**src/rtl/icache_fill_ctrl.sv**
```systemverilog
// Instruction-cache line fill responder: queues up to two line requests,
// fetches each line as a bus burst and returns the assembled 256-bit line.
module icache_fill_ctrl #(
  parameter int BEAT_W = 32
) (
  input  logic              clk,
  input  logic              rst,
  input  logic              req_vld,
  input  logic [14:0]       req_addr,
  output logic              req_rd,
  output logic              bus_req,
  input  logic              bus_gnt,
  output logic [14:0]       bus_addr,
  input  logic              bus_rd_vld,
  input  logic [BEAT_W-1:0] bus_rd_data,
  output logic              mem_vld,
  output logic [255:0]      mem_data,
  output logic [14:0]       mem_addr
);

  localparam int NB = 256 / BEAT_W;
  localparam int CW = $clog2(NB);

  typedef enum logic [1:0] {IDLE, ARB, XFER} state_e;

  state_e          state_q, state_d;
  logic            act_v_q, act_v_d;
  logic            pend_v_q, pend_v_d;
  logic [9:0]      act_line_q, act_line_d;
  logic [9:0]      pend_line_q, pend_line_d;
  logic [CW-1:0]   cnt_q, cnt_d;
  logic [BEAT_W-1:0]            buf_q [NB-1];
  logic [(NB-1)*BEAT_W-1:0]     line_buf;

  logic [9:0] req_line;
  logic       dup;
  logic       accept;
  logic       beat;
  logic       last;
  logic       unused_ok;

  assign req_line  = req_addr[14:5];
  assign unused_ok = ^req_addr[4:0];
  assign dup       = (act_v_q && (req_line == act_line_q)) ||
                     (pend_v_q && (req_line == pend_line_q));
  assign req_rd    = req_vld & ~rst & (~pend_v_q | dup);
  assign accept    = req_rd & ~dup;
  assign beat      = (state_q == XFER) && bus_rd_vld;
  assign last      = beat && (cnt_q == CW'(NB - 1));

  always_comb begin
    state_d     = state_q;
    act_v_d     = act_v_q;
    act_line_d  = act_line_q;
    pend_v_d    = pend_v_q;
    pend_line_d = pend_line_q;
    cnt_d       = cnt_q;
    bus_req     = 1'b0;
    mem_vld     = 1'b0;

    if (last) begin
      if (pend_v_q) begin
        act_line_d = pend_line_q;
        pend_v_d   = 1'b0;
      end else begin
        act_v_d = 1'b0;
      end
    end

    // A request taken on the last beat with pending empty goes straight to active.
    if (accept) begin
      if (!act_v_q || last) begin
        act_v_d    = 1'b1;
        act_line_d = req_line;
      end else begin
        pend_v_d    = 1'b1;
        pend_line_d = req_line;
      end
    end

    case (state_q)
      IDLE: begin
        if (act_v_d) state_d = ARB;
      end
      ARB: begin
        bus_req = 1'b1;
        if (bus_gnt) begin
          state_d = XFER;
          cnt_d   = '0;
        end
      end
      XFER: begin
        bus_req = 1'b1;
        if (beat) cnt_d = cnt_q + 1'b1;
        if (last) begin
          mem_vld = 1'b1;
          state_d = act_v_d ? ARB : IDLE;
        end
      end
      default: state_d = IDLE;
    endcase

    if (rst) begin
      bus_req = 1'b0;
      mem_vld = 1'b0;
    end
  end

  always_ff @(posedge clk) begin
    if (rst) begin
      state_q     <= IDLE;
      act_v_q     <= 1'b0;
      pend_v_q    <= 1'b0;
      act_line_q  <= '0;
      pend_line_q <= '0;
      cnt_q       <= '0;
    end else begin
      state_q     <= state_d;
      act_v_q     <= act_v_d;
      pend_v_q    <= pend_v_d;
      act_line_q  <= act_line_d;
      pend_line_q <= pend_line_d;
      cnt_q       <= cnt_d;
    end
  end

  // The final beat bypasses the buffer, so only NB-1 beats are stored.
  generate
    for (genvar gi = 0; gi < NB - 1; gi++) begin : g_buf
      always_ff @(posedge clk) begin
        if (beat && (cnt_q == CW'(gi))) buf_q[gi] <= bus_rd_data;
      end
      assign line_buf[gi*BEAT_W +: BEAT_W] = buf_q[gi];
    end
  endgenerate

  assign mem_data = {bus_rd_data, line_buf};
  assign bus_addr = rst ? 15'd0 : {act_line_q, 5'b0};
  assign mem_addr = rst ? 15'd0 : {act_line_q, 5'b0};

endmodule

```
**config.mk**
```make
export PLATFORM = ihp-sg13g2
export DESIGN_NAME = icache_fill_ctrl
export DESIGN_NICKNAME = d
export VERILOG_FILES = /design/src/rtl/icache_fill_ctrl.sv
export SDC_FILE = /design/constraint.sdc
export NUM_CORES = 1
export LEC_CHECK = 0
export BUFFER_PORTS_ARGS = -buffer_cell sg13g2_buf_2
export CORE_UTILIZATION = 45
export DETAILED_ROUTE_END_ITERATION = 10
export GPL_TIMING_DRIVEN = 0
export PLACE_DENSITY = 0.72
export SYNTH_ARGS = -nofsm -noshare
export SYNTH_HDL_FRONTEND = slang
export SYNTH_SLANG_ARGS = --single-unit
```
**constraint.sdc**
```tcl
create_clock -name clk -period 2.4 [get_ports clk]
set_input_delay 0.48 -clock clk [delete_from_list [all_inputs] [get_ports clk]]
set_output_delay 0.48 -clock clk [all_outputs]
set_load 0.01 [all_outputs]
```
; ---- Yosys cells after proc, flatten, opt, wreduce, memory -nomap -nowiden
; Memory sizes are Yosys's and may differ from the RTL's.
; Index checks and enable logic that the tools add are counted.
[word_totals]
ff_bits = 27
ram_bits = 224
input_bits = 52
output_inout_bits = 289
wordCells = 115
mem_count = 1
[classes]
n_addsub = 1
eq_ne = 15
n_mux = 57
n_bitwise = 8
reduce_logical = 27
[mem_list]
columns = memory, depth, word_bits, read_ports, rd_clocked_by_memory_dff, write_ports, line_no
row1 = buf_q, 7, 32, 7, 0, 1, 32  ; logic [BEAT_W-1:0] buf_q [NB-1];
[ops]
columns = operator, n
row1 = $mux 32, 6
row2 = $reduce_or 32->1, 6
row3 = $mux 10, 4
row4 = $mux 1, 33
row5 = $mux 3, 8
row6 = $eq 10x10->1, 2
row7 = $mux 15, 1
row8 = $eq 3x3->1 const B, 4
row9 = $logic_and 1x1->1, 11
row10 = $ne 2x2->1 const B, 4
row11 = $eq 3x2->1 const B, 2
row12 = $mux 2, 3
row13 = $pmux 2 s3, 1
row14 = $pmux 3 s2, 1
row15 = $reduce_and 3->1, 2
row16 = $not 1->1, 4
row17 = $add 3x1->3 const B, 1
row18 = $and 1x1->1, 3
row19 = $eq 3x1->1 const B, 1
row20 = $logic_not 3->1, 1
row21 = $eq 2x1->1 const B, 1
row22 = $eq 2x2->1 const B, 1
row23 = $logic_not 2->1, 1
row24 = $logic_or 1x1->1, 2
row25 = other kinds (5), 5

; ---- Logic depth before layout (Yosys ltp)
; Gate-level depths: netlist of run 1.
[depth]
word_depth = 12
mapped_depth = 9
depth_no_buf = 6

; ---- Least setup slack after synthesis of run 1
; OpenSTA, ideal clock, no wires.
[synth_path]
path_kind = input-to-output
from = input req_addr[11]
to = output req_rd
arrival_ns = 1.068
required_time_ns = 1.920
path_slack_ns = 0.852
path_stages = 5
n_path_buf = 0
cell_sequence = xnor2_1 > nand4_1 > nor3_1 > nor2_1 > a21oi_1
[synth_between]
elab_chain_cells = 5
elab_cells_between_ends = 7
cone_classes = 2 x eq/ne / 2 x bitwise / 3 x reduce/logical
[synth_lines]
columns = item, line_no
row1 = "start, declared", 9  ; input logic [14:0] req_addr,
row2 = "$eq 10x10->1, on equally long branches", "44, 45"
row3 = "$logic_and 1x1->1, on equally long branches", "44, 45"
row4 = $logic_or 1x1->1 *, 44  ; assign dup = (act_v_q && (req_line == act_line_q)) ||
row5 = $or 1x1->1 *, 46  ; assign req_rd = req_vld & ~rst & (~pend_v_q | dup);
row6 = $and 1x1->1 *, 46
row7 = "end, declared", 10  ; output logic req_rd,
; Every way passes the cells marked *; elsewhere a longest branch is shown, timed or not.

; ---- Final worst setup path of run 1
[layout_path]
from = register state_q[1]
to = memory buf_q[4][7]
[layout_between]
elab_chain_cells = 12
elab_cells_between_ends = 46
cone_classes = 1 x eq/ne / 31 x mux / 14 x reduce/logical
[layout_lines]
columns = item, line_no
row1 = "start, declared", 26  ; state_e state_q, state_d;
row2 = "start signal, assigned", 118  ; state_q <= state_d;
row3 = $eq 2x2->1 *, 48  ; assign beat = (state_q == XFER) && bus_rd_vld;
row4 = $logic_and 1x1->1 *, 48
row5 = $logic_and 1x1->1, 131  ; if (beat && (cnt_q == CW'(gi))) buf_q[gi] <= bus_rd_data;
row6 = $mux 1, 131
row7 = $mux 1 (not written as such), 131
row8 = $reduce_or 32->1 (no source line), --
row9 = $mux 3 (no source line) or $mux 1 (tied branches) (6 in series), --
row10 = "end, declared", 32
; Marked as above.

==> results of run 1 <==
## synthesized netlist by cell type, drive strengths merged
library cell,n,area [um^2]
o21ai,4,36.3
nor2b,12,112
nor2,6,43.5
nand2b,23,209
xnor2,21,305
or2,2,18.1
nand3b,2,25.4
tielo,1,7.26
dfrbpq,251,12300
nand4,5,54.4
and3,1,12.7
and2,3,27.2
inv,7,38.1
tiehi,1,7.26
nand2,22,160
buf,122,1270
a21oi,28,254
nor4,6,98.0
nand3,3,27.2
nor3,11,143
mux2,234,4250
## critical path, cell delays in order (launching register included)
cell             delay, ns
sg13g2_dfrbpq_1       0.19
sg13g2_buf_8          0.08
sg13g2_buf_1          0.15
sg13g2_nand3b_1       0.14
sg13g2_buf_4          0.12
sg13g2_or2_1          0.11
sg13g2_buf_4          0.08
sg13g2_nor3_2         0.34
sg13g2_buf_8          0.19
sg13g2_buf_1          0.26
sg13g2_mux2_1         0.22
## area by class of cell
cell class | instances | area, um^2 | area share (%)
repair buffers | 326 | 2900 | 11.2
flip-flops and latches | 251 | 12300 | 47.5
plain buffers | 122 | 1270 | 4.90
tie cells | 261 | 1890 | 7.32
multi-input cells | 383 | 5770 | 22.3
clock buffers | 42 | 1710 | 6.61
inverters | 7 | 38.1 | 0.147
## metal layers
metal / part of all wire, % / global-route usage [%]
Metal3: 47 / 15.5
Metal5: 0 / 0
Metal4: 0.39 / 0
Metal2: 53 / 21.9
## placed cells by master, fill, tap and decap left out, drive strengths merged
master and n:
and2 3, nand2 22, xnor2 21, buf 490
nand2b 23, nor2 6, dfrbpq 251, nand3 3
a21oi 28, mux2 234, nor3 11, o21ai 4
tiehi 251, nor2b 12, nor4 6, nand3b 2
or2 2, tielo 10, and3 1, inv 7
nand4 5
## logic make-up (layout without fill, tap and decap cells)
family                 count (synthesis)  after routing  synth area share (%)
flip-flops                           251            251                  63.4
buffers and inverters                129            497                  6.74
AND/OR/NAND/NOR                       96             96                  4.80
AO/OA/AOI/OAI                         32             32                  1.50
other                                  2            261                0.0749
multiplexers                         234            234                  21.9
XOR/XNOR                              21             21                  1.57
## path summary, 6_finish.rpt
path	start	to
worst min register to register	buf_q[4][6]	buf_q[4][6]
worst max-delay path	state_q[1]	buf_q[4][7]
worst min-delay path	buf_q[4][6]	buf_q[4][6]
worst max register to register	state_q[1]	buf_q[4][7]
## registers in the layout, indices dropped and copies added (netlist names)
signal	count
buf_q	224
state_q	2
pend_v_q	1
cnt_q	3
pend_line_q	10
act_line_q	10
act_v_q	1
## stage by stage
step	std cells	setup slack (ns)	area (um^2)	hold slack, ns
after detailed placement	1350	0.257	24200	0.308
final	1392	0.394	25900	0.314
after CTS	1392	0.342	25900	0.316
after global routing	1392	0.228	25900	0.320
after floorplan	1024	0.852	21300	0.302
after global placement	1317	0.553	23900	0.307
## power breakdown
part	switching, W	internal, W
clock	0.00120	0.00227
sequential	0.0000964	0.00603
combinational	0.000336	0.000330
==> run summary, run 1 <==
DIE
--------------------------------------------------------------------------------
Well-tap cell count                                                            0
Area enclosed by the die boundary                                     58800 um^2
IO Count                                                                     341
Die outline width                                                         243 um
Initial core utilization                                                   45.9%
Core ar.                                                              42200 um^2
Cell row count                                                                54
Chip Height                                                               243 um

CLOCK TREE
--------------------------------------------------------------------------------
Clock Path Buffers                                                             3
Count of hold buffers inserted by post-cts repair                              0
Post-CTS Repair Setup Buffers                                                  0
Clock tree root driver cell                                         sg13g2_buf_8
TritonCTS sink count                                                         251
Reg clk slew, reported paths                                             0.02 ns
Cts bufs inserted                                                             41
H-tree Lvls                                                                    3
Clock tree from TritonCTS                                                  built
Post-cts sizing count                                                          0
Skew-Pair Late Insertion Delay                                           0.29 ns

DETAILED ROUTING
--------------------------------------------------------------------------------
DRC violations left                                                            0
Final ANT Viol Nets                                                            0
First-pass detailed-route iteration total                                      4
Detailed Route Iter0 Violations                                              274
Metal3 Wirelength                                                       19500 um
Drt wl/cell                                                              30.1 um
DRT Wirelength                                                          41900 um
Routed length on Metal2                                                 22200 um
Vias after detailed routing                                                 6966
Metal4 wire length                                                        164 um
Via density                                                                 5.00

GRT
--------------------------------------------------------------------------------
Aggregate global routing overflow                                              0
Wire length of the first global-routing pass                            61000 um
Number of antenna violations at the first check in global routing              0
Pin count of the biggest net entering global routing                           9
Via count of the first global-routing pass                                  7727
Overall track demand over capacity in global routing                       9.20%

SETUP PATH
--------------------------------------------------------------------------------
Kind of capture point of the worst setup path                          flip-flop
Startpoint kind of the worst setup timing path                         flip-flop
Reg2reg path depth                                                            10
Critical path type                                                  flip-flop to flip-flop
Worst endpoint data arrival time                                         2.17 ns
CP required                                                              2.57 ns
Highest fanout seen on the critical path                                       8
Setup slack of the worst register-to-register path                       0.39 ns

STA
--------------------------------------------------------------------------------
Relative slew slack                                                        78.6%
Part of the cycle the worst path needs                                     83.6%
Achievable Freq                                                          498 MHz
Final min period                                                         2.01 ns
Final setup fails                                                              0
Final clock skew                                                      0.00667 ns
Number of max-fanout violations in the final report                            0
Measured slew at the worst slew-check pin                               0.536 ns
Setup tns final                                                             0 ns
Setup repair after global routing missed its margin                        false
Hold violation total from the final report                                     0
Final Max Tran Viols                                                           0

SYNTHESIS
--------------------------------------------------------------------------------
Count of unique library cells instantiated by Yosys                           27
Share of synthesized area occupied by flip-flops and latches               63.4%
Mapped Cells                                                                 765
Post-synthesis cell area                                              19400 um^2
Syn avg cell area                                                      25.3 um^2
Synthesis warning total                                                        1
Number of synthesized register bits                                          251

MIN PATH
--------------------------------------------------------------------------------
Hold path cells                                                                1
Class of the worst hold path                                        flip-flop to flip-flop

FINAL LAYOUT
--------------------------------------------------------------------------------
Final nets                                                                  1445
Ratio of cells with drive above 1 in the final layout                      27.2%
Finished Core Util                                                         61.3%
Count of inserted antenna diode cells                                          0
Growth of design area from synthesis to finish                             33.5%
Count of filler cells inserted in the layout                                2063

POWER AND IR DROP
--------------------------------------------------------------------------------
Total power divided by cell area                                     397 nW/um^2
Power consumption                                                       0.0103 W
Static leakage power                                                     1210 nW
Worst vdd rail ir drop                                                 0.00628 V

PLACEMENT
--------------------------------------------------------------------------------
Port buffer count                                                            293
Placer congestion estimate                                                 0.577
Post-detail-place hpwl                                                  33200 um

FLOW RUN
--------------------------------------------------------------------------------
Number of max-cap violations                                                   0

RUN STATUS
--------------------------------------------------------------------------------
Outcome                                                             finished, final reports clean

Note: power is estimated with default switching activity, not from simulation.
==> run 2: changes to the inputs <==
Settings changed: PLACE_DENSITY 0.72 to 0.75.
Clock period 2.4 ns to 1.7 ns, I/O delays scaled along.
==> run summary, run 2 (synthesis results as in run 1) <==
RUN STATUS
--------------------------------------------------------------------------------
Outcome                                                             finished, final reports clean

GRT
--------------------------------------------------------------------------------
Global routing usage on Metal4                                                0%
Aggregate global routing overflow                                              0
Number of antenna violations at the first check in global routing              0
GR peak layer                                                             Metal2
Global-route Metal3 utilization                                            15.5%
Overall track demand over capacity in global routing                       9.41%
Pin count of the biggest net entering global routing                           9
Wire length of the first global-routing pass                            62100 um
Via count of the first global-routing pass                                  7697
Metal2 global-route usage                                                  22.8%

STA
--------------------------------------------------------------------------------
Measured slew at the worst slew-check pin                               0.326 ns
Number of max-fanout violations in the final report                            0
Final Max Tran Viols                                                           0
Final clock skew                                                      0.00521 ns
Final setup fails                                                              0
Setup repair after global routing missed its margin                        false
Part of the cycle the worst path needs                                     93.5%
Hold violation total from the final report                                     0
Post-layout worst setup margin                                          0.110 ns
Worst hold slack after final layout                                     0.251 ns
Final min period                                                         1.59 ns
Achievable Freq                                                          629 MHz
Relative slew slack                                                        87.0%

DETAILED ROUTING
--------------------------------------------------------------------------------
First-pass detailed-route iteration total                                      6
Detailed Route Iter0 Violations                                              300
Vias after detailed routing                                                 7008
Drt wl/cell                                                              30.3 um
DRT Wirelength                                                          42800 um
DRC violations left                                                            0
Final ANT Viol Nets                                                            0
Via density                                                                 4.96

FINAL LAYOUT
--------------------------------------------------------------------------------
Largest reg by FF count                                                    buf_q
Finished Core Util                                                         61.9%
Ratio of cells with drive above 1 in the final layout                      28.8%
Number of cells in the finished layout apart from fillers                   1412
Growth of design area from synthesis to finish                             34.9%
Top library cells by usage in the layout, fill and taps aside       sg13g2_buf_2, sg13g2_dfrbpq_1, sg13g2_tiehi, sg13g2_mux2_1, sg13g2_buf_1
Count of inserted antenna diode cells                                          0
Commonest non-fill, non-tap cell in the layout                      sg13g2_buf_2
Final nets                                                                  1465
Largest regs                                                        buf_q (224), act_line_q (10), pend_line_q (10)
Max reg flops                                                                224

DIE
--------------------------------------------------------------------------------
Area enclosed by the die boundary                                     58800 um^2
Die outline width                                                         243 um
Chip Height                                                               243 um
Core ar.                                                              42200 um^2
IO Count                                                                     341
Cell row count                                                                54
Well-tap cell count                                                            0
Initial core utilization                                                   45.9%

MIN PATH
--------------------------------------------------------------------------------
Class of the worst hold path                                        input port to flip-flop

CLOCK TREE
--------------------------------------------------------------------------------
Reg clk slew, reported paths                                             0.03 ns
Clock tree from TritonCTS                                                  built
Clock tree root driver cell                                         sg13g2_buf_8
Clock Path Buffers                                                             3
Skew-Pair Late Insertion Delay                                           0.29 ns
Cts bufs inserted                                                             41
TritonCTS sink count                                                         251
H-tree Lvls                                                                    3
Count of hold buffers inserted by post-cts repair                              0

SETUP PATH
--------------------------------------------------------------------------------
Kind of capture point of the worst setup path                          flip-flop
Highest fanout seen on the critical path                                       8
Startpoint kind of the worst setup timing path                         flip-flop
CP required                                                              1.87 ns
Critical path type                                                  flip-flop to flip-flop
Worst endpoint data arrival time                                         1.76 ns

POWER AND IR DROP
--------------------------------------------------------------------------------
Worst vdd rail ir drop                                                  0.0156 V
Static leakage power                                                     1200 nW
Total power divided by cell area                                     554 nW/um^2
Power consumption                                                       0.0145 W

FLOW RUN
--------------------------------------------------------------------------------
Number of max-cap violations                                                   0

PLACEMENT
--------------------------------------------------------------------------------
Post-detail-place hpwl                                                  33500 um
Setup slack at placement                                               -0.396 ns
Cell total after placement                                                  1350
Placer congestion estimate                                                 0.577
Port buffer count                                                            293

-- run 2: cell count changes in the layout (fill, tap and decap cells not counted) --
| cell | before | now |
|---|---|---|
| sg13g2_buf_2 | 300 | 320 |
| sg13g2_buf_1 | 122 | 115 |
| sg13g2_buf_8 | 29 | 33 |
| sg13g2_buf_4 | 6 | 9 |
| sg13g2_nor3_1 | 5 | 3 |
| sg13g2_nor3_2 | 6 | 8 |
-- run 2: worst paths after layout --
check	from	end	slack, ns	cells past startpoint
worst max-delay path	state_q[1]	buf_q[2][26]	0.11	9
worst min-delay path	req_addr[9]	act_line_q[4]	0.25	3
worst max register to register	state_q[1]	buf_q[2][26]	0.11	9
worst min register to register	buf_q[4][7]	buf_q[4][7]	0.31	1
-- run 2: where the power goes --
| part | total, W | switching [W] | internal, W |
|---|---|---|---|
| clock network | 0.00490 | 0.00170 | 0.00320 |
| logic | 0.000943 | 0.000471 | 0.000471 |
| registers | 0.00865 | 0.000133 | 0.00851 |
| total | 0.0145 | 0.00230 | 0.0122 |
-- run 2: timing repair --
action                     CTS  global route
gates resized for setup     16             8
cloned                       0             0
setup endpoints to repair  184           106
setup buffers               17             3
pin swaps                    7             5
-- run 2: layout make-up --
| cell class | instances | area (um^2) |
|---|---|---|
| fillers | 2039 | 16100 |
| flip-flops and latches | 251 | 12300 |
| multi-input cells | 383 | 5790 |
| repair buffers | 346 | 3170 |
| tie cells | 261 | 1890 |
| clock buffers | 42 | 1710 |
| plain buffers | 122 | 1270 |
| inverters | 7 | 38.1 |
-- run 2: routing by layer --
layer,vias up,routed length (um)
Metal1,3789,-
Metal2,3155,22900
Metal3,64,19400
Metal4,0,401
Metal5,-,0
-- run 2: critical path, stage by stage (launching register included) --
cell             delay (ns)
sg13g2_dfrbpq_1        0.18
sg13g2_buf_8           0.08
sg13g2_buf_8           0.07
sg13g2_nand3b_1        0.09
sg13g2_buf_4           0.12
sg13g2_nor4_2          0.18
sg13g2_buf_2           0.15
sg13g2_buf_8           0.09
sg13g2_buf_1           0.28
sg13g2_mux2_1          0.23
-- run 2: through the flow --
step / instance area (um^2) / setup TNS [ns]
after CTS: 26100 / 0
after detailed placement: 24200 / -41.01
final: 26200 / 0
after floorplan: 21300 / 0
after global placement: 23900 / 0
after global routing: 26200 / 0
==> run 3: changes to the inputs <==
Settings changed: ABC_AREA set to 1.
==> run summary, run 3 <==
FINAL LAYOUT
--------------------------------------------------------------------------------
Final instance area                                                   25900 um^2
Ratio of cells with drive above 1 in the final layout                      24.0%
Count of inserted antenna diode cells                                          0
Final nets                                                                  1804
Top library cells by usage in the layout, fill and taps aside       sg13g2_buf_2, sg13g2_nand2_1, sg13g2_tiehi, sg13g2_dfrbpq_1, sg13g2_o21ai_1
Finished Core Util                                                         63.3%
Largest regs                                                        buf_q (224), act_line_q (10), pend_line_q (10)
Max reg flops                                                                224
Commonest non-fill, non-tap cell in the layout                      sg13g2_buf_2
Largest reg by FF count                                                    buf_q
Growth of design area from synthesis to finish                             37.0%
Number of cells in the finished layout apart from fillers                   1751

RUN STATUS
--------------------------------------------------------------------------------
Outcome                                                             finished, final reports clean

STA
--------------------------------------------------------------------------------
Final Max Tran Viols                                                           0
Setup repair after global routing missed its margin                        false
Hold violation total from the final report                                     0
Number of max-fanout violations in the final report                            0
Post-layout worst setup margin                                          0.149 ns
Final clock skew                                                      0.00494 ns
Relative slew slack                                                        90.1%
Measured slew at the worst slew-check pin                               0.247 ns
Final min period                                                         1.55 ns
Achievable Freq                                                          645 MHz
Part of the cycle the worst path needs                                     91.2%
Final setup fails                                                              0

PLACEMENT
--------------------------------------------------------------------------------
Placement Cell Area                                                   24200 um^2
Cell total after placement                                                  1709
Setup slack at placement                                               -0.215 ns
Port buffer count                                                            324
Placer congestion estimate                                                 0.574
Post-detail-place hpwl                                                  40000 um

SYNTHESIS
--------------------------------------------------------------------------------
Post-synthesis cell area                                              18900 um^2
Share of synthesized area occupied by flip-flops and latches               65.0%
Leading cell types by count after synthesis                         sg13g2_nand2_1, sg13g2_dfrbpq_1, sg13g2_o21ai_1
Mapped Cells                                                                1066
Syn avg cell area                                                      17.7 um^2
Count of unique library cells instantiated by Yosys                           28
Leading cell type by number of instances after synthesis            sg13g2_nand2_1
Fraction of synthesized cell area taken by the top area cell type          65.0%
Number of synthesized register bits                                          251
Cell taking the most area after synthesis                           sg13g2_dfrbpq_1
Most used DFF post-synth                                            sg13g2_dfrbpq_1
Top area cells in the synthesized netlist                           sg13g2_dfrbpq_1, sg13g2_o21ai_1, sg13g2_nand2_1
Synthesis warning total                                                        1

CLOCK TREE
--------------------------------------------------------------------------------
Cts bufs inserted                                                             41
Count of hold buffers inserted by post-cts repair                              0
Reg clk slew, reported paths                                             0.02 ns
TritonCTS sink count                                                         251
Clock Path Buffers                                                             3
Clock tree from TritonCTS                                                  built
H-tree Lvls                                                                    3
Skew-Pair Late Insertion Delay                                           0.29 ns
Post-CTS Repair Setup Buffers                                                  0
Clock tree root driver cell                                         sg13g2_buf_8

GRT
--------------------------------------------------------------------------------
Wire length of the first global-routing pass                            73000 um
Aggregate global routing overflow                                              0
Pin count of the biggest net entering global routing                           9
Overall track demand over capacity in global routing                       11.2%
Via count of the first global-routing pass                                  9433
Number of antenna violations at the first check in global routing              0

DETAILED ROUTING
--------------------------------------------------------------------------------
Via density                                                                 5.17
Detailed Route Iter0 Violations                                              541
DRT Wirelength                                                          49700 um
Drt wl/cell                                                              28.4 um
First-pass detailed-route iteration total                                      5
DRC violations left                                                            0
Final ANT Viol Nets                                                            0
Vias after detailed routing                                                 9055

SETUP PATH
--------------------------------------------------------------------------------
Kind of capture point of the worst setup path                          flip-flop
Cell at the slowest stage of the critical path                      sg13g2_dfrbpq_1
CP required                                                              1.86 ns
Startpoint kind of the worst setup timing path                         flip-flop
Highest fanout seen on the critical path                                       8
CP dominant cell by count                                           sg13g2_buf_1
Worst endpoint data arrival time                                         1.71 ns
Critical-path cell list                                             inv_4 > nor2_2 > nand2_2 > nor2_1 > nand2_1 > buf_2 > buf_1 > buf_1 > buf_1 > nand2_1 > o21ai_1
Slowest Stage Delay on Critical Path                                     0.19 ns
Critical path type                                                  flip-flop to flip-flop

POWER AND IR DROP
--------------------------------------------------------------------------------
Static leakage power                                                     1110 nW
Worst vdd rail ir drop                                                  0.0101 V
Total power divided by cell area                                     586 nW/um^2
Power consumption                                                       0.0152 W

DIE
--------------------------------------------------------------------------------
IO Count                                                                     341
Well-tap cell count                                                            0
Core ar.                                                              41000 um^2
Die outline width                                                         240 um
Area enclosed by the die boundary                                     57600 um^2
Cell row count                                                                53
Chip Height                                                               240 um
Initial core utilization                                                   46.2%

FLOW RUN
--------------------------------------------------------------------------------
Number of max-cap violations                                                   0

MIN PATH
--------------------------------------------------------------------------------
Class of the worst hold path                                        flip-flop to flip-flop

## run 3: per-stage QoR
step / hold slack, ns / TNS [ns]
2_1_floorplan: 0.285 / 0
5_1_grt: 0.256 / 0
3_3_place_gp: 0.277 / 0
4_1_cts: 0.262 / 0
3_5_place_dp: 0.280 / -3.23
6_report: 0.286 / 0
## run 3: where the power goes
group          switching, W  total, W  internal, W
registers          0.000204   0.00898      0.00877
logic              0.000754   0.00127     0.000519
clock network       0.00172   0.00493      0.00320
total               0.00268    0.0152       0.0125
## run 3: kinds of logic (layout without fill, tap and decap cells)
group,Yosys count,after routing,share of synthesized area [%]
buffers and inverters,176,602,6.79
flip-flops,251,251,65.0
AND/OR/NAND/NOR,367,367,14.8
XOR/XNOR,13,13,0.998
other,2,261,0.0767
AO/OA/AOI/OAI,257,257,12.3
## run 3: final timing paths
kind	start	slack, ns	end	cells past startpoint
setup / recovery	state_q[1]	0.15	buf_q[3][21]	11
hold / removal	buf_q[2][7]	0.29	buf_q[2][7]	2
setup reg to reg	state_q[1]	0.15	buf_q[3][21]	11
hold reg to reg	buf_q[2][7]	0.29	buf_q[2][7]	2
## run 3: critical path: cells and delay by family, from the launching register on
| family | cells | cell delay [ns] |
|---|---|---|
| buf+inv | 5 | 0.72 |
| simple gates | 5 | 0.46 |
| flops | 1 | 0.19 |
| compound gates | 1 | 0.05 |
## run 3: metal layers
layer   track usage [%]  vias up  wire length [um]  share of wire (%)
Metal1                -     4715                 -                  -
Metal2             27.6     4185             25700                 52
Metal3             18.3      153             22800                 46
Metal4                0        2              1160                2.3
Metal5                0        -                 6              0.012
## run 3: area by class of cell
cell class	instances	area [um^2]
sequential	251	12300
tie	261	1890
multi-input combinational	637	5320
timing repair buffer	384	3410
fill	2068	15100
inverter	66	386
clock buffer	42	1710
buffer	110	898
## run 3: repair_timing
item                                    CTS  global route
pin swaps                                 0             1
resized for setup                         2            15
endpoints found under the setup margin    3            46
gates cloned                              0             0
